**src/rtl/uart_rx.sv**
```systemverilog
// -----------------------------------------------------------------------------
// uart_rx - 8-bit UART receiver with an internal receive FIFO.
//
// Receives 8N1 frames (8E1 when UART_RX_PARITY_EN is defined) from an
// asynchronous serial line. The line is synchronised with two flops. Each bit
// is sampled at mid-bit, and good bytes are pushed into a small FIFO that the
// bus side reads.
//
// Optional feature macro: UART_RX_PARITY_EN
//   Defined     : even-parity bit between data and stop, plus parity_err_o.
//   Not defined : plain 8N1 receiver, no parity port.
//
// Ports
//   clk_i        in   system clock, rising edge
//   rst_i        in   synchronous active-high reset
//   baud_div_i   in   clocks per bit (>= 4, change only while idle)
//   rx_en_i      in   receiver enable (checked only while idle)
//   rx_re_i      in   FIFO read strobe, one byte per high cycle
//   err_clr_i    in   clears the sticky error flags
//   rx_bit_i     in   asynchronous serial line, idle high
//   dout_o       out  FIFO read data (valid the cycle after a pop)
//   empty_o      out  receive FIFO empty
//   full_o       out  receive FIFO full
//   frame_err_o  out  sticky: stop bit sampled low
//   overrun_o    out  sticky: byte dropped because FIFO full
//   parity_err_o out  sticky: parity mismatch (only with UART_RX_PARITY_EN)
//   busy_o       out  frame in progress
//   dbg_state_o  out  current receiver state, for debug/checkers
// -----------------------------------------------------------------------------
module uart_rx #(
    parameter int DATA_WIDTH = 8,
    parameter int FIFO_DEPTH = 16
) (
    input  logic                  clk_i,
    input  logic                  rst_i,
    input  logic [15:0]           baud_div_i,
    input  logic                  rx_en_i,
    input  logic                  rx_re_i,
    input  logic                  err_clr_i,
    input  logic                  rx_bit_i,
    output logic [DATA_WIDTH-1:0] dout_o,
    output logic                  empty_o,
    output logic                  full_o,
    output logic                  frame_err_o,
    output logic                  overrun_o,
`ifdef UART_RX_PARITY_EN
    output logic                  parity_err_o,
`endif
    output logic                  busy_o,
    output logic [2:0]            dbg_state_o
);

    localparam int PW = (FIFO_DEPTH > 1) ? $clog2(FIFO_DEPTH) : 1;
    localparam int CW = $clog2(FIFO_DEPTH + 1);

    typedef enum logic [2:0] {
        S_IDLE   = 3'd0,
        S_START  = 3'd1,
        S_DATA   = 3'd2,
        S_PARITY = 3'd3,
        S_STOP   = 3'd4
    } state_t;

    state_t                r_state;
    logic [1:0]            r_sync;
    logic [15:0]           r_baud_cnt;
    logic [2:0]            r_bit_cnt;
    logic [7:0]            r_shift;
    logic                  r_push;
    logic [DATA_WIDTH-1:0] r_push_data;
    logic                  r_frame_err;
    logic                  r_overrun;
`ifdef UART_RX_PARITY_EN
    logic                  r_par_err;
    logic                  r_par_bad;
`endif

    logic                  w_rx_s;
    logic [15:0]           w_limit_m1;
    logic                  w_at_limit;

    assign w_rx_s = r_sync[1];

    // START waits half a bit so that all later samples land mid-bit.
    always_comb begin
        w_limit_m1 = baud_div_i - 16'd1;
        if (r_state == S_START) begin
            w_limit_m1 = (baud_div_i >> 1) - 16'd1;
        end
    end

    assign w_at_limit = (r_baud_cnt == w_limit_m1);

    // ---------------------------------------------------------------- FSM ---
    always_ff @(posedge clk_i) begin
        if (rst_i) begin
            r_state     <= S_IDLE;
            r_sync      <= 2'b11;
            r_baud_cnt  <= 16'd0;
            r_bit_cnt   <= 3'd0;
            r_shift     <= 8'd0;
            r_push      <= 1'b0;
            r_push_data <= '0;
            r_frame_err <= 1'b0;
            r_overrun   <= 1'b0;
`ifdef UART_RX_PARITY_EN
            r_par_err   <= 1'b0;
            r_par_bad   <= 1'b0;
`endif
        end else begin
            r_sync <= {r_sync[0], rx_bit_i};
            r_push <= 1'b0;

            // Clear first; a set later in this block overrides (set wins).
            if (err_clr_i) begin
                r_frame_err <= 1'b0;
                r_overrun   <= 1'b0;
`ifdef UART_RX_PARITY_EN
                r_par_err   <= 1'b0;
`endif
            end

            case (r_state)
                S_IDLE: begin
                    r_baud_cnt <= 16'd0;
                    if (rx_en_i && !w_rx_s) begin
                        r_state <= S_START;
                    end
                end
                S_START: begin
                    if (w_at_limit) begin
                        r_baud_cnt <= 16'd0;
                        if (w_rx_s) begin
                            r_state <= S_IDLE;      // line back high: glitch
                        end else begin
                            r_state   <= S_DATA;
                            r_bit_cnt <= 3'd0;
                        end
                    end else begin
                        r_baud_cnt <= r_baud_cnt + 16'd1;
                    end
                end
                S_DATA: begin
                    if (w_at_limit) begin
                        r_baud_cnt <= 16'd0;
                        // LSB arrives first, so shift in from the top.
                        r_shift    <= {w_rx_s, r_shift[7:1]};
                        r_bit_cnt  <= r_bit_cnt + 3'd1;
                        if (r_bit_cnt == 3'd7) begin
`ifdef UART_RX_PARITY_EN
                            r_state <= S_PARITY;
`else
                            r_state <= S_STOP;
`endif
                        end
                    end else begin
                        r_baud_cnt <= r_baud_cnt + 16'd1;
                    end
                end
`ifdef UART_RX_PARITY_EN
                S_PARITY: begin
                    if (w_at_limit) begin
                        r_baud_cnt <= 16'd0;
                        r_par_bad  <= (w_rx_s != (^r_shift));
                        r_state    <= S_STOP;
                    end else begin
                        r_baud_cnt <= r_baud_cnt + 16'd1;
                    end
                end
`endif
                S_STOP: begin
                    if (w_at_limit) begin
                        r_baud_cnt <= 16'd0;
                        r_state    <= S_IDLE;
                        if (!w_rx_s) begin
                            r_frame_err <= 1'b1;
`ifdef UART_RX_PARITY_EN
                        end else if (r_par_bad) begin
                            r_par_err <= 1'b1;
`endif
                        end else if (full_o) begin
                            r_overrun <= 1'b1;
                        end else begin
                            r_push      <= 1'b1;
                            r_push_data <= DATA_WIDTH'(r_shift);
                        end
                    end else begin
                        r_baud_cnt <= r_baud_cnt + 16'd1;
                    end
                end
                default: begin
                    r_state    <= S_IDLE;
                    r_baud_cnt <= 16'd0;
                end
            endcase
        end
    end

    assign busy_o      = (r_state != S_IDLE);
    assign dbg_state_o = r_state;
    assign frame_err_o = r_frame_err;
    assign overrun_o   = r_overrun;
`ifdef UART_RX_PARITY_EN
    assign parity_err_o = r_par_err;
`endif

    // --------------------------------------------------------------- FIFO ---
    logic [DATA_WIDTH-1:0] r_mem [FIFO_DEPTH];
    logic [PW-1:0]         r_wr_ptr;
    logic [PW-1:0]         r_rd_ptr;
    logic [CW-1:0]         r_count;
    logic [DATA_WIDTH-1:0] r_dout;
    logic                  w_pop;

    // Overrun is decided at the stop sample, so a push never finds it full.
    assign w_pop   = rx_re_i && (r_count != '0);
    assign empty_o = (r_count == '0);
    assign full_o  = (r_count == CW'(FIFO_DEPTH));
    assign dout_o  = r_dout;

    always_ff @(posedge clk_i) begin
        if (r_push) begin
            r_mem[r_wr_ptr] <= r_push_data;
        end
    end

    always_ff @(posedge clk_i) begin
        if (rst_i) begin
            r_wr_ptr <= '0;
            r_rd_ptr <= '0;
            r_count  <= '0;
            r_dout   <= '0;
        end else begin
            if (r_push) begin
                r_wr_ptr <= (r_wr_ptr == PW'(FIFO_DEPTH - 1)) ? '0 : r_wr_ptr + 1'b1;
            end
            if (w_pop) begin
                r_dout   <= r_mem[r_rd_ptr];
                r_rd_ptr <= (r_rd_ptr == PW'(FIFO_DEPTH - 1)) ? '0 : r_rd_ptr + 1'b1;
            end
            case ({r_push, w_pop})
                2'b10:   r_count <= r_count + 1'b1;
                2'b01:   r_count <= r_count - 1'b1;
                default: r_count <= r_count;
            endcase
        end
    end

endmodule

```
**config.mk**
```make
export PLATFORM = asap7
export DESIGN_NAME = uart_rx
export DESIGN_NICKNAME = d
export VERILOG_FILES = /design/src/rtl/uart_rx.sv
export SDC_FILE = /design/constraint.sdc
export NUM_CORES = 1
export LEC_CHECK = 0
export BUFFER_PORTS_ARGS = -buffer_cell BUFx2_ASAP7_75t_R
export CAP_MARGIN = 20
export CORE_ASPECT_RATIO = 1.4
export CORE_MARGIN = 1
export CORE_UTILIZATION = 56
export CORNER = WC
export DETAILED_ROUTE_END_ITERATION = 16
export GPL_TIMING_DRIVEN = 0
export MAX_ROUTING_LAYER = M5
export PLACE_DENSITY = 0.78
export SYNTH_ARGS = -nofsm -noshare
export SYNTH_HDL_FRONTEND = slang
export SYNTH_SLANG_ARGS = --single-unit
export TNS_END_PERCENT = 30
```
**constraint.sdc**
```tcl
# times in ps, capacitances in fF
create_clock -name clk_i -period 690 [get_ports clk_i]
set_input_delay 138 -clock clk_i [delete_from_list [all_inputs] [get_ports clk_i]]
set_output_delay 138 -clock clk_i [all_outputs]
set_load 2 [all_outputs]
```
**asap7_excerpts/config.mk**
```make
# Some lines of asap7/config.mk
# A value set with ?= is a default, which the design's own settings replace.
export DONT_USE_CELLS          = *x1p*_ASAP7* *xp*_ASAP7*
export DONT_USE_CELLS          += SDF* ICG*
export IO_PLACER_H             ?= M4
export IO_PLACER_V             ?= M5
export PLACE_DENSITY ?= 0.60
export MIN_ROUTING_LAYER       ?= M2
export MIN_CLK_ROUTING_LAYER   ?= M4
export MAX_ROUTING_LAYER       ?= M7
```
**asap7_excerpts/tech.lef**
```lef
# Some lines of asap7/lef/asap7_tech_1x_201209.lef
LAYER M2
  TYPE ROUTING ;
  DIRECTION HORIZONTAL ;
  WIDTH 0.018 ;
  PITCH 0.045 0.036 ;
END M2
LAYER M3
  TYPE ROUTING ;
  DIRECTION VERTICAL ;
  PITCH 0.036 ;
  WIDTH 0.018 ;
END M3
LAYER M4
  TYPE ROUTING ;
  DIRECTION HORIZONTAL ;
  PITCH 0.048 ;
  WIDTH 0.024 ;
END M4
LAYER M5
  TYPE ROUTING ;
  DIRECTION VERTICAL ;
  PITCH 0.048 ;
  WIDTH 0.024 ;
END M5
LAYER M6
  TYPE ROUTING ;
  DIRECTION HORIZONTAL ;
  PITCH 0.064 ;
  WIDTH 0.032 ;
END M6
LAYER M7
  TYPE ROUTING ;
  DIRECTION VERTICAL ;
  PITCH 0.064 ;
  WIDTH 0.032 ;
  TYPE ROUTING ;
  DIRECTION VERTICAL ;
END M7
# Some lines of asap7/lef/asap7sc7p5t_28_R_1x_220121a.lef
SITE asap7sc7p5t
  CLASS CORE ;
  SIZE 0.054 BY 0.270 ;
END asap7sc7p5t
```
**asap7_excerpts/setRC.tcl**
```tcl
# Some lines of asap7/setRC.tcl
# kohm/um and fF/um, for estimates until the routed wires are extracted.
set_layer_rc -layer M2 -resistance 4.62311E-02 -capacitance 1.84542E-01
set_layer_rc -layer M3 -resistance 3.63251E-02 -capacitance 1.53955E-01
set_layer_rc -layer M4 -resistance 2.03083E-02 -capacitance 1.89434E-01
set_layer_rc -layer M5 -resistance 1.93005E-02 -capacitance 1.71593E-01
set_layer_rc -layer M6 -resistance 1.18619E-02 -capacitance 1.76146E-01
set_layer_rc -layer M7 -resistance 1.25311E-02 -capacitance 1.47030E-01
set_wire_rc -signal -resistance 3.23151E-02 -capacitance 1.73323E-01
set_wire_rc -clock -resistance 5.13971E-02 -capacitance 1.44549E-01
```
**asap7_excerpts/cells.lib**
```liberty
/* An excerpt, not the whole library; the values are those that the flow read. It holds, for a
   selection of cell families, the type with the most total area after synthesis of run 1. It also
   covers part of the worst setup path after synthesis of run 1. Delay tables are given for some
   arcs of that path, cut to the rows and columns near its slews and loads. Of an arc's conditions,
   only those that set its delay on the path are kept. Units and nominal conditions, the same in
   each file, are given once. Other cells, attributes and tables are omitted. */
/* asap7/lib/NLDM/asap7sc7p5t_INVBUF_RVT_SS_nldm_220122.lib.gz */
library (asap7sc7p5t_INVBUF_RVT_SS_nldm_211120) {
  delay_model : table_lookup;
  capacitive_load_unit (1,ff);
  leakage_power_unit : "1pW";
  time_unit : "1ps";
  voltage_unit : "1V";
  nom_temperature : 100;
  nom_voltage : 0.63;
  operating_conditions (PVT_0P63V_100C) {
    process : 1;
    temperature : 100;
    voltage : 0.63;
  }
  lu_table_template (delay_template_7x7_x1) {
    variable_1 : input_net_transition;
    variable_2 : total_output_net_capacitance;
  }
  cell (BUFx2_ASAP7_75t_R) {
    area : 0.0729;
    leakage_power () {
      value : 1885.9;
    }
    pin (Y) {
      direction : output;
      function : "A";
      max_capacitance : 92.16;
    }
    pin (A) {
      direction : input;
      capacitance : 0.5065;
    }
  }
  cell (BUFx3_ASAP7_75t_R) {
    area : 0.08748;
    pin (Y) {
      direction : output;
      function : "A";
      max_capacitance : 92.16;
      timing () {
        related_pin : "A";
        timing_sense : positive_unate;
        timing_type : combinational;
        cell_fall (delay_template_7x7_x1) {
          index_1 ("5, 10, 20, 40");
          index_2 ("2.88, 5.76, 11.52");
          values ( \
            "28.1881, 33.8516, 43.8214", \
            "29.8185, 35.4588, 45.4512", \
            "33.4763, 39.1304, 49.1311", \
            "40.4033, 46.0787, 56.0753" \
          );
        }
      }
    }
    pin (A) {
      direction : input;
      capacitance : 0.587707;
    }
  }
}
/* asap7/lib/NLDM/asap7sc7p5t_OA_RVT_SS_nldm_211120.lib.gz */
library (asap7sc7p5t_OA_RVT_SS_nldm_211120) {
  lu_table_template (delay_template_7x7_x1) {
    variable_1 : input_net_transition;
    variable_2 : total_output_net_capacitance;
  }
  cell (OA21x2_ASAP7_75t_R) {
    area : 0.10206;
    leakage_power () {
      value : 2495.68;
    }
    pin (Y) {
      direction : output;
      function : "(A1 * B) + (A2 * B)";
      max_capacitance : 92.16;
    }
    pin (A1) {
      direction : input;
      capacitance : 0.513005;
    }
    pin (A2) {
      direction : input;
      capacitance : 0.542924;
    }
    pin (B) {
      direction : input;
      capacitance : 0.531608;
    }
  }
  cell (OAI21x1_ASAP7_75t_R) {
    area : 0.11664;
    pin (Y) {
      direction : output;
      function : "(!A1 * !A2) + (!B)";
      max_capacitance : 46.08;
      timing () {
        related_pin : "B";
        timing_sense : negative_unate;
        timing_type : combinational;
        when : "(!A1 * A2)";
        cell_rise (delay_template_7x7_x1) {
          index_1 ("20, 40");
          index_2 ("0.72, 1.44");
          values ( \
            "13.127, 16.0985", \
            "17.3281, 21.4782" \
          );
        }
      }
    }
    pin (A1) {
      direction : input;
      capacitance : 1.02824;
    }
    pin (A2) {
      direction : input;
      capacitance : 0.874367;
    }
    pin (B) {
      direction : input;
      capacitance : 1.16756;
    }
  }
}
/* asap7/lib/NLDM/asap7sc7p5t_SEQ_RVT_SS_nldm_220123.lib */
library (asap7sc7p5t_SEQ_RVT_SS_nldm_220123) {
  cell (DFFHQNx1_ASAP7_75t_R) {
    area : 0.2916;
    leakage_power () {
      value : 3148.24;
    }
    pin (QN) {
      direction : output;
      function : "IQN";
      max_capacitance : 46.08;
    }
    pin (CLK) {
      direction : input;
      capacitance : 0.446638;
    }
    pin (D) {
      direction : input;
      capacitance : 0.524726;
    }
    ff (IQN,IQNN) {
      clocked_on : "CLK";
      next_state : "!D";
    }
  }
}
/* asap7/lib/NLDM/asap7sc7p5t_SIMPLE_RVT_SS_nldm_211120.lib.gz */
library (asap7sc7p5t_SIMPLE_RVT_SS_nldm_211120) {
  lu_table_template (delay_template_7x7_x1) {
    variable_1 : input_net_transition;
    variable_2 : total_output_net_capacitance;
  }
  cell (NAND2x1_ASAP7_75t_R) {
    area : 0.08748;
    leakage_power () {
      value : 1019.9;
    }
    pin (Y) {
      direction : output;
      function : "(!A) + (!B)";
      max_capacitance : 46.08;
    }
    pin (A) {
      direction : input;
      capacitance : 0.924899;
    }
    pin (B) {
      direction : input;
      capacitance : 0.924444;
    }
  }
  cell (OR3x1_ASAP7_75t_R) {
    area : 0.08748;
    leakage_power () {
      value : 1201.74;
    }
    pin (Y) {
      direction : output;
      function : "(A) + (B) + (C)";
      max_capacitance : 46.08;
    }
    pin (A) {
      direction : input;
      capacitance : 0.549179;
    }
    pin (B) {
      direction : input;
      capacitance : 0.510903;
    }
    pin (C) {
      direction : input;
      capacitance : 0.511424;
    }
  }
  cell (OR4x1_ASAP7_75t_R) {
    area : 0.10206;
    pin (Y) {
      direction : output;
      function : "(A) + (B) + (C) + (D)";
      max_capacitance : 46.08;
      timing () {
        related_pin : "A";
        timing_sense : positive_unate;
        timing_type : combinational;
        cell_fall (delay_template_7x7_x1) {
          index_1 ("10, 20, 40");
          index_2 ("0.72, 1.44, 2.88");
          values ( \
            "50.6596, 56.9817, 67.0799", \
            "52.3696, 58.6737, 68.78", \
            "57.2389, 63.5329, 73.6193" \
          );
        }
      }
    }
    pin (A) {
      direction : input;
      capacitance : 0.553988;
    }
    pin (B) {
      direction : input;
      capacitance : 0.50988;
    }
    pin (C) {
      direction : input;
      capacitance : 0.505853;
    }
    pin (D) {
      direction : input;
      capacitance : 0.524946;
    }
  }
  cell (OR5x1_ASAP7_75t_R) {
    area : 0.11664;
    pin (Y) {
      direction : output;
      function : "(A) + (B) + (C) + (D) + (E)";
      max_capacitance : 46.08;
      timing () {
        related_pin : "C";
        timing_sense : positive_unate;
        timing_type : combinational;
        cell_fall (delay_template_7x7_x1) {
          index_1 ("20, 40");
          index_2 ("0.72, 1.44");
          values ( \
            "70.1291, 77.1945", \
            "73.5133, 80.5999" \
          );
        }
      }
    }
    pin (A) {
      direction : input;
      capacitance : 0.483058;
    }
    pin (B) {
      direction : input;
      capacitance : 0.434739;
    }
    pin (C) {
      direction : input;
      capacitance : 0.433194;
    }
    pin (D) {
      direction : input;
      capacitance : 0.434474;
    }
    pin (E) {
      direction : input;
      capacitance : 0.47167;
    }
  }
  cell (XNOR2x2_ASAP7_75t_R) {
    area : 0.16038;
    pin (Y) {
      direction : output;
      function : "(A * B) + (!A * !B)";
      max_capacitance : 92.16;
      timing () {
        related_pin : "A";
        timing_sense : positive_unate;
        timing_type : combinational;
        when : "B";
        cell_fall (delay_template_7x7_x1) {
          index_1 ("10, 20, 40");
          index_2 ("1.44, 2.88");
          values ( \
            "42.1062, 47.6863", \
            "44.5678, 50.1728", \
            "49.4433, 54.9427" \
          );
        }
      }
    }
    pin (A) {
      direction : input;
      capacitance : 0.902191;
    }
    pin (B) {
      direction : input;
      capacitance : 0.858791;
    }
  }
}
```
# Word-level counts from Yosys, hierarchy flattened
# Memories as Yosys holds them, arrays and structs flattened. A register that Yosys moved wholly into a read port is not among the register bits.
# Index checks and enable logic that the tools add are counted.
# W data, S select, Z words.
# word_totals
ff_bits	56
ram_bits	128
wordCells	85
n_memories	1
# memory_table
memory	depth	width	rd	rd_clocked_by_memory_dff	write_ports	line_no	rtl
r_mem	16	8	1	1	1	208	logic [DATA_WIDTH-1:0] r_mem [FIFO_DEPTH];
# classes
n_addsub	8
n_eq_ne	16
mux	27
n_bitwise	5
n_reduce_logical	16
# op_table
operator	count
$mux W3	8
$add A16 B1 Y16 const B	1
$eq A16 B16 Y1	1
$mux W16	1
$sub A15 B1 Y16 const B	1
$sub A16 B1 Y16 const B	1
$mux W1	12
$ne A2 B2 Y1 const B	6
$pmux W3 S4	1
$pmux W5 S2	1
$add A4 B1 Y4 const B	2
$eq A4 B4 Y1 const B	2
$mux W4	2
$reduce_and A4 Y1	2
$eq A3 B3 Y1 const B	2
$pmux W3 S2	1
$reduce_or A3 Y1	2
$add A5 B1 Y5 const B	1
$eq A5 B5 Y1 const B	1
$logic_not A5 Y1	1
$not A1 Y1	5
$reduce_and A5 Y1	1
$reduce_bool A5 Y1	1
$sub A5 B1 Y5 const B	1
13 further kinds	15

# Logic depth before layout (Yosys ltp)
# Gate-level depths: netlist of run 1.
# logic_depth
word_depth	5
ltp_mapped	12

# Least setup slack after synthesis of run 1
# OpenSTA, ideal clock, no wires.
# synth_path
path_type	input -> register
startpoint	input port baud_div_i[1]
endpoint	register r_shift[6]
setup_time_ps	29.8
arrival_ps	701.6
slack_ps	-41.4
path_stages	11
n_path_buf	3
cell_sequence	BUFx3 -> OR3x1 -> OR3x1 -> OR4x1 -> XNOR2x2 -> OR5x1 -> OR4x1 -> BUFx3 -> BUFx4f -> OR5x1 -> OAI21x1
# synth_between
elab_chain_cells	4
elab_cells_between_ends	5
cone_classes	add/sub (2); eq/ne (1); mux (1); reduce/logical (1)
# synth_rtl
item	line_no	rtl
start: declaration	36	input logic [15:0] baud_div_i,
$sub A16 B1 Y16 or $sub A15 B1 Y16 (tied branches)	86, 88	
$mux W16 (*)	87	if (r_state == S_START) begin
$eq A16 B16 Y1 (*)	92	assign w_at_limit = (r_baud_cnt == w_limit_m1);
$reduce_and A2 Y1 (no source line) (*)	n/a	
end signal: assignment	147	r_shift <= {w_rx_s, r_shift[7:1]};
end: declaration	68	logic [7:0] r_shift;
# Every way passes the cells marked *; elsewhere a longest branch is shown, timed or not.
# A chain may end at the register's enable or synchronous reset.

# Worst setup path after layout of run 1
# layout_path
startpoint	register r_state[2], in the netlist dbg_state_o[2]
endpoint	register r_shift[6]
# layout_between
elab_chain_cells	4
elab_cells_between_ends	5
cone_classes	eq/ne (3); mux (1); reduce/logical (1)
# layout_rtl
item	line_no	rtl
start: declaration	64	state_t r_state;
start signal: assignment	97	r_state <= S_IDLE;
start signal: assignment	127	r_state <= S_START;
start signal: assignment	134	r_state <= S_IDLE;
$eq A3 B1 Y1	87	
$mux W16	87	
$eq A16 B16 Y1	92	
$reduce_and A2 Y1 (no source line) (*)	n/a	
# Marked as above.

# Cells and area after synthesis of run 1, for the excerpt's cell types
# synth_cells_by_type
cell_type	count	area_um2
DFFHQNx1	192	55.987
NAND2x1	154	13.472
OA21x2	105	10.716
OR3x1	89	7.786
BUFx2	95	6.926
XNOR2x2	17	2.726
OR4x1	23	2.347
BUFx3	12	1.050
OAI21x1	8	0.933
OR5x1	6	0.700
types not in the excerpt (27)	490	44.950
all cells	1191	147.593

# Cell delays on the worst setup path before layout of run 1
# OpenSTA, ideal clock, no wires.
# synth_path_start
path_type	input -> register
port_arrival_ps	138.0
# synth_path_arcs
cell_type	pins	edges	in_slew_ps	load_cap_fF	cell_delay_ps
BUFx3	A -> Y	fall -> fall	0.0	5.30	31.3
OR3x1	A -> Y	fall -> fall	25.0	1.67	51.5
OR3x1	C -> Y	fall -> fall	28.3	4.33	70.1
OR4x1	B -> Y	fall -> fall	53.4	0.90	64.5
XNOR2x2	A -> Y	fall -> fall	24.8	0.43	41.8
OR5x1	D -> Y	fall -> fall	13.9	0.55	69.8
OR4x1	A -> Y	fall -> fall	24.3	1.69	61.4
BUFx3	A -> Y	fall -> fall	32.5	5.97	43.8
BUFx4f	A -> Y	fall -> fall	27.3	6.52	39.6
OR5x1	C -> Y	fall -> fall	23.6	1.17	75.1
OAI21x1	B -> Y	fall -> rise	31.2	0.52	14.5
# synth_capture
arrival_ps	701.6
required_time_ps	660.2
slack_ps	-41.4

==> flow_metrics.py, run 1 <==
metrics = {
    "outcome": {
        "failed_checks": "setup timing",
        "status": "finished, violations left",
    },
    "yosys": {
        "syn_avg_cell_area_um2": 0.124,
        "synth_common_cells": "DFFHQNx1, NAND2x1, INVx1",
        "synth_top_area_share_pct": 37.9,
        "netlist_area_um2": 148,
        "yosysMostFrequentCell": "DFFHQNx1",
        "synth_area_leader_cell": "DFFHQNx1",
        "ys_warn_count": 1,
        "yosysSeqAreaShare_pct": 37.9,
        "synthTopCellsByArea": "DFFHQNx1, NAND2x1, OA21x2",
        "synth-main-ff-cell": "DFFHQNx1",
        "ys_ff_latch": 192,
        "synth_nets": 1215,
        "async_reset_ff_share_pct": 0,
        "yosysUniqueCellTypes": 37,
        "synthCells": 1191,
    },
    "final_layout": {
        "fin_cells": 1410,
        "seqCellArea_um2": 56.0,
        "num-fill-cells": 1436,
        "nets": 1281,
        "diodes": 0,
        "fin_util_pct": 62.8,
        "drive_gt1_share_pct": 38.0,
        "syn2layout_area_growth_pct": 9.90,
        "multi_input_comb_area_um2": 78.7,
    },
    "floorplanning": {
        "core_um2": 258,
        "start_util_pct": 57.2,
        "die_w_um": 15.7,
        "die_height_um": 21.2,
        "rows": 70,
        "die-area_um2": 333,
        "ios": 38,
    },
    "global_route": {
        "grt_pass1_vias": 9513,
        "grt_pass1_wl_um": 4810,
        "grt_max_degree": 17,
        "grt_usage_pct": 14.8,
        "grt-ovfl-total": 0,
    },
    "sta": {
        "setup_viol": 19,
        "min_period_ps": 714,
        "clock_skew_ps": 8.68,
        "hold_violations": 0,
        "layout_setup_ws_ps": -23.6,
        "tightest_slew_ps": 134,
        "rsz0062_at_grt": "yes",
        "relSlewSlack_pct": 58.2,
        "max_freq_ghz": 1.40,
        "slew_violations": 0,
        "tns_ps": -234,
        "fin_crit_sh_pct": 103,
        "whs_ps": 42.8,
    },
    "routing": {
        "vias": 10451,
        "drt-total-wl_um": 3120,
        "drt-pass1-iter-count": 4,
        "avgViaCountPerCell": 7.41,
        "drc": 0,
        "ant_nets": 0,
        "routedWlPerCell_um": 2.21,
        "drt_iter0_drc": 251,
    },
    "flow_run": {
        "maxCapViolations": 0,
    },
    "setup_path": {
        "cp_num_buf_inv": 3,
        "cp_max_fo": 6,
        "arrival_ps": 823,
        "worst_path_max_delay_cell": "DFFHQNx1",
        "cpPeakStageDelay_ps": 100,
        "r2r_cells": 12,
        "cpLargestDelayFamily": "simple AND/OR/NAND/NOR gates",
        "cp-start-kind": "flop",
        "cp.depth": 12,
        "required_ps": 800,
        "crit_type": "flop to flop",
        "cp-end-kind": "flop",
        "path_cells": "NAND2x1, BUFx6f, OA21x2, OR5x1, OR3x1, OR3x1, AO211x2, OR4x1, BUFx3, BUFx6f, OR5x1, OAI21x1",
    },
    "clock_network": {
        "clkSinkCount": 192,
        "cts_max_level": 4,
        "cts_root_buf": "BUFx4",
        "cts_buffers": 17,
        "hold_buffers": 0,
        "clk_latency_ps": 130,
        "cts_tree": "built",
        "clkTransAtPathRegs_ps": 27,
        "clk_path_buf_depth": 2,
    },
    "placed_design": {
        "port_buffers": 35,
        "dp.cells": 1366,
        "hpwlAfterDp_um": 2340,
        "place.gp.congestion": 0.599,
        "pre_cts_slack_ps": -52.4,
    },
    "hold_path": {
        "worstHoldPathCells": 2,
        "hp-class": "primary input to flop",
    },
    "pwr": {
        "ir_drop_mv": 1.98,
        "p_leak_uw": 2.21,
        "power_density_mw_per_mm2": 4200,
    },
}
sequential cells by signal (all words and copies together), names as in the netlist, 3 cells and up:
register,cells
r_push_data,8
r_mem,128
r_bit_cnt,3
r_count,5
r_shift,8
r_baud_cnt,16
r_rd_ptr,4
dbg_state_o,3
dout_o,8
r_wr_ptr,4
timing repair:
action	4_1_cts	5_1_grt
endpoints found under the setup margin	35	35
cloned	4	0
resized for setup	12	13
pin swaps	21	28
setup buffers	11	9
kinds of logic (layout without fill, tap and decap cells):
group	count (synthesis)	after routing	synth area share [%]
adders and majority gates	2	2	0.277
and+or+nand+nor	443	444	27.1
xor gates and xnor gates	30	30	3.26
buffers and inverters	229	307	9.15
DFF	192	192	37.9
AOI/OAI and AO/OA	295	295	22.3
worst paths after layout:
kind / from / to / slack (ps)
worst max register to register: dbg_state_o[2] / r_shift[6] / -24
worst min-delay path: rx_bit_i / r_sync[0] / 43
worst max-delay path: dbg_state_o[2] / r_shift[6] / -24
worst min register to register: r_sync[0] / r_sync[1] / 70
cell usage in the layout (no fill, tap or decap), types with 4 or more instances in the layout:
cell type | netlist | routed
XNOR2x2 | 17 | 17
XOR2x2 | 13 | 13
AOI211x1 | 4 | 4
OAI21x1 | 8 | 8
OA211x2 | 90 | 90
DFFHQNx1 | 192 | 192
BUFx10 | 0 | 18
OR3x1 | 89 | 87
AOI21x1 | 41 | 41
NAND2x1 | 154 | 153
BUFx4f | 1 | 5
OA21x2 | 105 | 105
BUFx3 | 12 | 9
OR5x1 | 6 | 6
AND2x2 | 33 | 32
NOR2x1 | 19 | 18
AND3x1 | 78 | 77
AND4x1 | 9 | 9
AO21x1 | 36 | 36
BUFx6f | 1 | 8
NOR3x1 | 6 | 5
OR4x1 | 23 | 23
OR2x2 | 22 | 22
BUFx2 | 95 | 138
INVx1 | 119 | 119
layer usage:
metal,global-route usage (%),up-vias,routed length [um]
M4,2.14,40,228
M6,-,0,0
M5,2.27,0,51
M7,-,-,0
M2,23.2,5749,1080
M3,26.8,513,1760
M1,-,4149,-
power by group:
part           switching (uW)  internal, uW
clock                    93.5           127
sequential               5.58           276
combinational            87.4          90.1
total                     186           493
layout make-up:
type,instances,area share (%)
multi-input combinational,771,48.5
clock inverter,4,0.216
tap,140,2.52
timing repair buffer,58,2.81
inverter,120,3.24
sequential,192,34.5
buffer,97,4.83
clock buffer,28,3.32
per-stage QoR:
step / total power (uW) / area, um2
floorplan: 436 / 148
detailed placement: 468 / 155
global placement: 468 / 155
finish: 682 / 162
global route: 697 / 162
CTS: 681 / 161
Power figures use the tool's default switching activity.
==> run 2: changes to the inputs <==
--- a/config.mk
+++ b/config.mk
@@ -11,6 +11,7 @@
 export CORE_MARGIN = 1
 export CORE_UTILIZATION = 56
 export CORNER = WC
+export CTS_BUF_LIST = BUFx16f_ASAP7_75t_R
 export DETAILED_ROUTE_END_ITERATION = 16
 export GPL_TIMING_DRIVEN = 0
 export MAX_ROUTING_LAYER = M5
==> run 2 against run 1 <==
The run still ends with setup timing unresolved. Wire length fell by 0.19%. Flip-flop and latch count did not move. Clock skew fell by 0.46 ps. Combinational power barely moved. Hold slack improved by 27 ps. Die area did not move. Clock power rose by 15%. Final area rose by 0.84%. Highest routed layer unchanged.
==> flow_metrics.py, run 2 (synthesized netlist as in run 1, its figures left out) <==
metrics = {
    "outcome": {
        "status": "finished, violations left",
        "failed_checks": "setup timing",
    },
    "floorplanning": {
        "core_um2": 258,
        "die_height_um": 21.2,
        "start_util_pct": 57.2,
        "ios": 38,
        "die-area_um2": 333,
        "die_w_um": 15.7,
        "rows": 70,
    },
    "final_layout": {
        "num-fill-cells": 1435,
        "top_regs": "r_mem: 128 flops, r_baud_cnt: 16 flops",
        "diodes": 0,
        "seqCellArea_um2": 56.0,
        "drive_gt1_share_pct": 37.7,
        "multi_input_comb_area_um2": 78.8,
        "syn2layout_area_growth_pct": 10.8,
        "final_cell_mix": "DFFHQNx1, NAND2x1, BUFx2, INVx1, OA21x2",
        "finalInstanceArea_um2": 164,
        "regMostFlops": "r_mem",
        "largest_reg_flops": 128,
        "nets": 1278,
        "layout_commonest_cell": "DFFHQNx1",
    },
    "sta": {
        "setup_viol": 18,
        "fin_crit_sh_pct": 103,
        "slew_violations": 0,
        "clock_skew_ps": 8.22,
        "layout_setup_ws_ps": -21.0,
        "hold_violations": 0,
        "rsz0062_at_grt": "yes",
        "min_period_ps": 711,
        "whs_ps": 69.5,
        "tightest_slew_ps": 128,
        "tns_ps": -191,
        "max_freq_ghz": 1.41,
        "relSlewSlack_pct": 60.1,
    },
    "setup_path": {
        "cp_num_buf_inv": 3,
        "path_cells": "NAND2x1, BUFx6f, OA21x2, OR5x1, OR3x1, BUFx2, OR4x1, AO211x2, AO31x2, BUFx3, OR5x1, AOI221x1",
        "cp-start-kind": "flop",
        "required_ps": 746,
        "worst_path_max_delay_cell": "DFFHQNx1",
        "crit_type": "flop to flop",
        "cpPeakStageDelay_ps": 97,
        "cpLargestDelayFamily": "simple AND/OR/NAND/NOR gates",
        "critPathMostFrequentCell": "OR5x1",
        "cp-end-kind": "flop",
        "cp_max_fo": 10,
        "arrival_ps": 767,
    },
    "routing": {
        "wl_m4_um": 226,
        "wl_m2_um": 1070,
        "vias": 10401,
        "drc": 0,
        "ant_nets": 0,
        "wl_m3_um": 1760,
        "routedWlPerCell_um": 2.21,
        "drt-pass1-iter-count": 4,
        "avgViaCountPerCell": 7.39,
        "drt_iter0_drc": 290,
        "drt-total-wl_um": 3110,
    },
    "global_route": {
        "grt_pass1_vias": 9530,
        "grt_max_degree": 17,
        "grt_util_m4_pct": 2.03,
        "grt_usage_pct": 14.8,
        "gr-usage-m3_pct": 26.8,
        "grt-ovfl-total": 0,
        "top_usage_layer": "M3",
        "grt_pass1_wl_um": 4820,
        "grt.m2_usage_pct": 23.4,
    },
    "pwr": {
        "power_density_mw_per_mm2": 4390,
        "p_leak_uw": 2.25,
        "p_total_uw": 718,
        "ir_drop_mv": 2.59,
    },
    "clock_network": {
        "cts_root_buf": "BUFx16f",
        "cts_tree": "built",
        "cts_max_level": 4,
        "cts_buffers": 17,
        "clkSinkCount": 192,
        "clk_path_buf_depth": 2,
        "hold_buffers": 0,
        "clkTransAtPathRegs_ps": 20,
        "clk_latency_ps": 86,
    },
    "placed_design": {
        "postPlaceCellArea_um2": 155,
        "port_buffers": 35,
        "pre_cts_slack_ps": -52.4,
        "hpwlAfterDp_um": 2340,
        "place.gp.congestion": 0.599,
    },
    "flow_run": {
        "maxCapViolations": 0,
    },
    "hold_path": {
        "hp-class": "flop to flop",
    },
}
[run 2: cell count changes in the layout (fill, tap and decap cells not counted), sizes merged]
| cell | before | now |
|---|---|---|
| BUF | 183 | 171 |
| INV | 124 | 133 |
[run 2: layout make-up]
cell class / instances / area share (%)
plain buffers: 97 / 4.83
clock buffers: 19 / 3.73
clock inverters: 13 / 0.517
inverters: 120 / 3.22
multi-input cells: 771 / 48.2
flip-flops and latches: 192 / 34.2
well taps: 140 / 2.50
repair buffers: 55 / 2.83
[run 2: timing repair]
action | 4_1_cts | 5_1_grt
pin swaps | 26 | 15
cloned | 4 | 0
setup buffers | 13 | 4
endpoints found under the setup margin | 35 | 35
gates resized for setup | 10 | 20
[run 2: through the flow]
step / std cells / util [%]
3_3_place_gp: 1366 / 59.9
3_5_place_dp: 1366 / 59.9
6_report: 1407 / 63.3
5_1_grt: 1407 / 63.3
4_1_cts: 1406 / 63.0
2_1_floorplan: 1191 / -
[run 2: path summary, 6_finish.rpt]
path                        from           end  slack [ps]  cells after the start
hold / removal         r_sync[0]     r_sync[1]          69                      1
hold reg to reg        r_sync[0]     r_sync[1]          69                      1
setup / recovery  dbg_state_o[2]  r_bit_cnt[2]         -21                     12
setup reg to reg  dbg_state_o[2]  r_bit_cnt[2]         -21                     12
[run 2: power by group]
group          internal (uW)  total (uW)  switching [uW]
Sequential               278         284            5.55
Clock                    152         255             104
Combinational           90.0         179            87.0
Total                    519         718             196
[run 2: metal layers]
metal	up-vias	share of wire (%)
M5	0	1.6
M7	-	0
M2	5738	34
M1	4143	-
M4	32	7.3
M6	0	0
M3	488	57
==> run 3: changes to the inputs <==
--- a/config.mk
+++ b/config.mk
@@ -7,15 +7,14 @@
 export LEC_CHECK = 0
 export BUFFER_PORTS_ARGS = -buffer_cell BUFx2_ASAP7_75t_R
 export CAP_MARGIN = 20
-export CORE_ASPECT_RATIO = 1.4
-export CORE_MARGIN = 1
-export CORE_UTILIZATION = 56
+export CORE_ASPECT_RATIO = 2
+export CORE_UTILIZATION = 50
 export CORNER = WC
 export CTS_BUF_LIST = BUFx16f_ASAP7_75t_R
 export DETAILED_ROUTE_END_ITERATION = 16
 export GPL_TIMING_DRIVEN = 0
 export MAX_ROUTING_LAYER = M5
-export PLACE_DENSITY = 0.78
+export PLACE_DENSITY = 0.71
 export SYNTH_ARGS = -nofsm -noshare
 export SYNTH_HDL_FRONTEND = slang
 export SYNTH_SLANG_ARGS = --single-unit
==> run 3 against run 2 <==
The run still ends with setup timing unresolved. Total power is 2.7% higher. Maximum frequency is 1.9% lower. Count of clock-buffer cells in the layout is 1 higher. Clock skew is 1.6 ps higher. Core utilization is 6.3 points lower. Sequential share of layout area is 0.45 points lower. Global-route usage is 0.41 points higher. Setup slack worse by 14 ps. Sequential power hardly changed. Clock power is 6% higher. Largest cell class unchanged.
==> flow_metrics.py, run 3 (synthesized netlist as in run 1, its figures left out) <==
metrics = {
    "outcome": {
        "status": "finished, violations left",
        "failed_checks": "setup timing",
    },
    "clock_network": {
        "clk_path_buf_depth": 2,
        "cts_max_level": 4,
        "clkSinkCount": 192,
        "cts_root_buf": "BUFx16f",
        "hold_buffers": 0,
        "cts_tree": "built",
        "cts_buffers": 17,
        "clkTransAtPathRegs_ps": 19,
        "clk_latency_ps": 86,
    },
    "pwr": {
        "pwr-share-comb_pct": 24.9,
        "p_int_uw": 528,
        "power_switching_uw": 207,
        "ir_drop_mv": 1.88,
        "p_total_uw": 737,
        "power_density_mw_per_mm2": 4450,
        "p_leak_uw": 2.27,
        "seq_power_share_pct": 38.5,
        "swShare_pct": 28.0,
        "power_frac_clock_pct": 36.7,
    },
    "final_layout": {
        "num-fill-cells": 1543,
        "diodes": 0,
        "layout_commonest_cell": "DFFHQNx1",
        "fin_util_pct": 57.0,
        "nets": 1288,
        "syn2layout_area_growth_pct": 12.3,
        "top_regs": "r_mem: 128 flops, r_baud_cnt: 16 flops",
        "final_cell_mix": "DFFHQNx1, NAND2x1, BUFx2, INVx1, OA21x2",
        "regMostFlops": "r_mem",
        "drive_gt1_share_pct": 38.3,
        "largest_reg_flops": 128,
    },
    "routing": {
        "ant_nets": 0,
        "drt_iter0_drc": 156,
        "drt-pass1-iter-count": 4,
        "avgViaCountPerCell": 7.23,
        "drt-total-wl_um": 3560,
        "vias": 10522,
        "drc": 0,
        "routedWlPerCell_um": 2.45,
    },
    "placed_design": {
        "port_buffers": 35,
        "place.gp.congestion": 0.707,
        "pre_cts_slack_ps": -68.2,
        "hpwlAfterDp_um": 2770,
    },
    "setup_path": {
        "critPathMostFrequentCell": "OR4x1",
        "arrival_ps": 801,
        "cp_max_fo": 6,
        "cpPeakStageDelay_ps": 104,
        "cp-start-kind": "flop",
        "cp_num_buf_inv": 4,
        "cpLargestDelayFamily": "simple AND/OR/NAND/NOR gates",
        "path_cells": "AND2x4, BUFx6f, BUFx2, AND4x1, OR4x1, XNOR2x2, OR4x1, AO211x2, OR4x2, BUFx3, BUFx6f, OR4x1, OA211x2",
        "crit_type": "flop to flop",
        "worst_path_max_delay_cell": "DFFHQNx1",
        "cp-end-kind": "flop",
        "required_ps": 765,
    },
    "sta": {
        "clock_skew_ps": 9.86,
        "max_freq_ghz": 1.38,
        "tns_ps": -420,
        "setup_viol": 23,
        "rsz0062_at_grt": "yes",
        "fin_crit_sh_pct": 105,
        "tightest_slew_ps": 132,
        "slew_violations": 0,
        "layout_setup_ws_ps": -35.2,
        "relSlewSlack_pct": 58.7,
        "hold_violations": 0,
        "min_period_ps": 725,
    },
    "hold_path": {
        "hp-class": "flop to flop",
    },
    "floorplanning": {
        "start_util_pct": 50.8,
        "die_w_um": 14.1,
        "core_um2": 291,
        "ios": 38,
        "die-area_um2": 372,
        "die_height_um": 26.3,
        "rows": 89,
    },
    "flow_run": {
        "maxCapViolations": 0,
    },
    "global_route": {
        "grt_usage_pct": 15.2,
        "grt_pass1_vias": 9817,
        "grt_pass1_wl_um": 5270,
        "grt_max_degree": 17,
        "grt-ovfl-total": 0,
    },
}
## run 3: layout make-up
| class | instances | area (um2) | area share (%) |
|---|---|---|---|
| plain buffers | 99 | 7.96 | 4.80 |
| clock inverters | 12 | 1.11 | 0.669 |
| flip-flops and latches | 192 | 56.0 | 33.8 |
| inverters | 120 | 5.26 | 3.18 |
| well taps | 178 | 5.19 | 3.13 |
| multi-input cells | 771 | 78.9 | 47.6 |
| clock buffers | 20 | 6.42 | 3.87 |
| repair buffers | 63 | 4.93 | 2.97 |
## run 3: worst paths after layout
kind,from,to,slack (ps),cells past startpoint
setup / recovery,dbg_state_o[2],r_shift[5],-35,13
hold / removal,r_sync[0],r_sync[1],65,1
setup reg to reg,dbg_state_o[2],r_shift[5],-35,13
hold reg to reg,r_sync[0],r_sync[1],65,1
## run 3: worst register-to-register path, stage by stage (launching register included)
cell and delay [ps]:
DFFHQNx1 104, AND2x4 55, BUFx6f 33, BUFx2 32, AND4x1 27, OR4x1 60
XNOR2x2 41, OR4x1 61, AO211x2 41, OR4x2 82, BUFx3 41, BUFx6f 27
OR4x1 52, OA211x2 58
## run 3: power by group through the flow
| stage | Clock (uW) | Sequential [uW] | Combinational [uW] |
|---|---|---|---|
| after CTS | 271 | 284 | 182 |
| final | 270 | 284 | 183 |
| after detailed placement | 0 | 291 | 180 |
| after global placement | 0 | 291 | 180 |
| after floorplan | 0 | 290 | 146 |
| after global routing | 278 | 284 | 189 |
## run 3: per-stage QoR
step | hold slack (ps) | std cells | instance area (um2)
detailed placement | 69.9 | 1404 | 156
floorplan | 67.4 | 1191 | 148
CTS | 64.8 | 1439 | 164
global placement | 67.8 | 1404 | 156
finish | 65.3 | 1455 | 166
global route | 66.6 | 1455 | 166
## run 3: per-layer routing
layer / track usage, % / vias up / wire, um
M4: 2.10 / 64 / 146
M7: - / - / 0
M6: - / 0 / 0
M3: 29.8 / 389 / 2200
M1: - / 4165 / -
M5: 4.34 / 0 / 158
M2: 19.2 / 5904 / 1060
## run 3: what timing repair did
| action | CTS | global route |
|---|---|---|
| setup buffers | 10 | 15 |
| setup endpoints to repair | 35 | 35 |
| resized for setup | 18 | 12 |
| pin swaps | 29 | 13 |
| hold endpoints to repair | 0 | 0 |
| gates cloned | 2 | 2 |
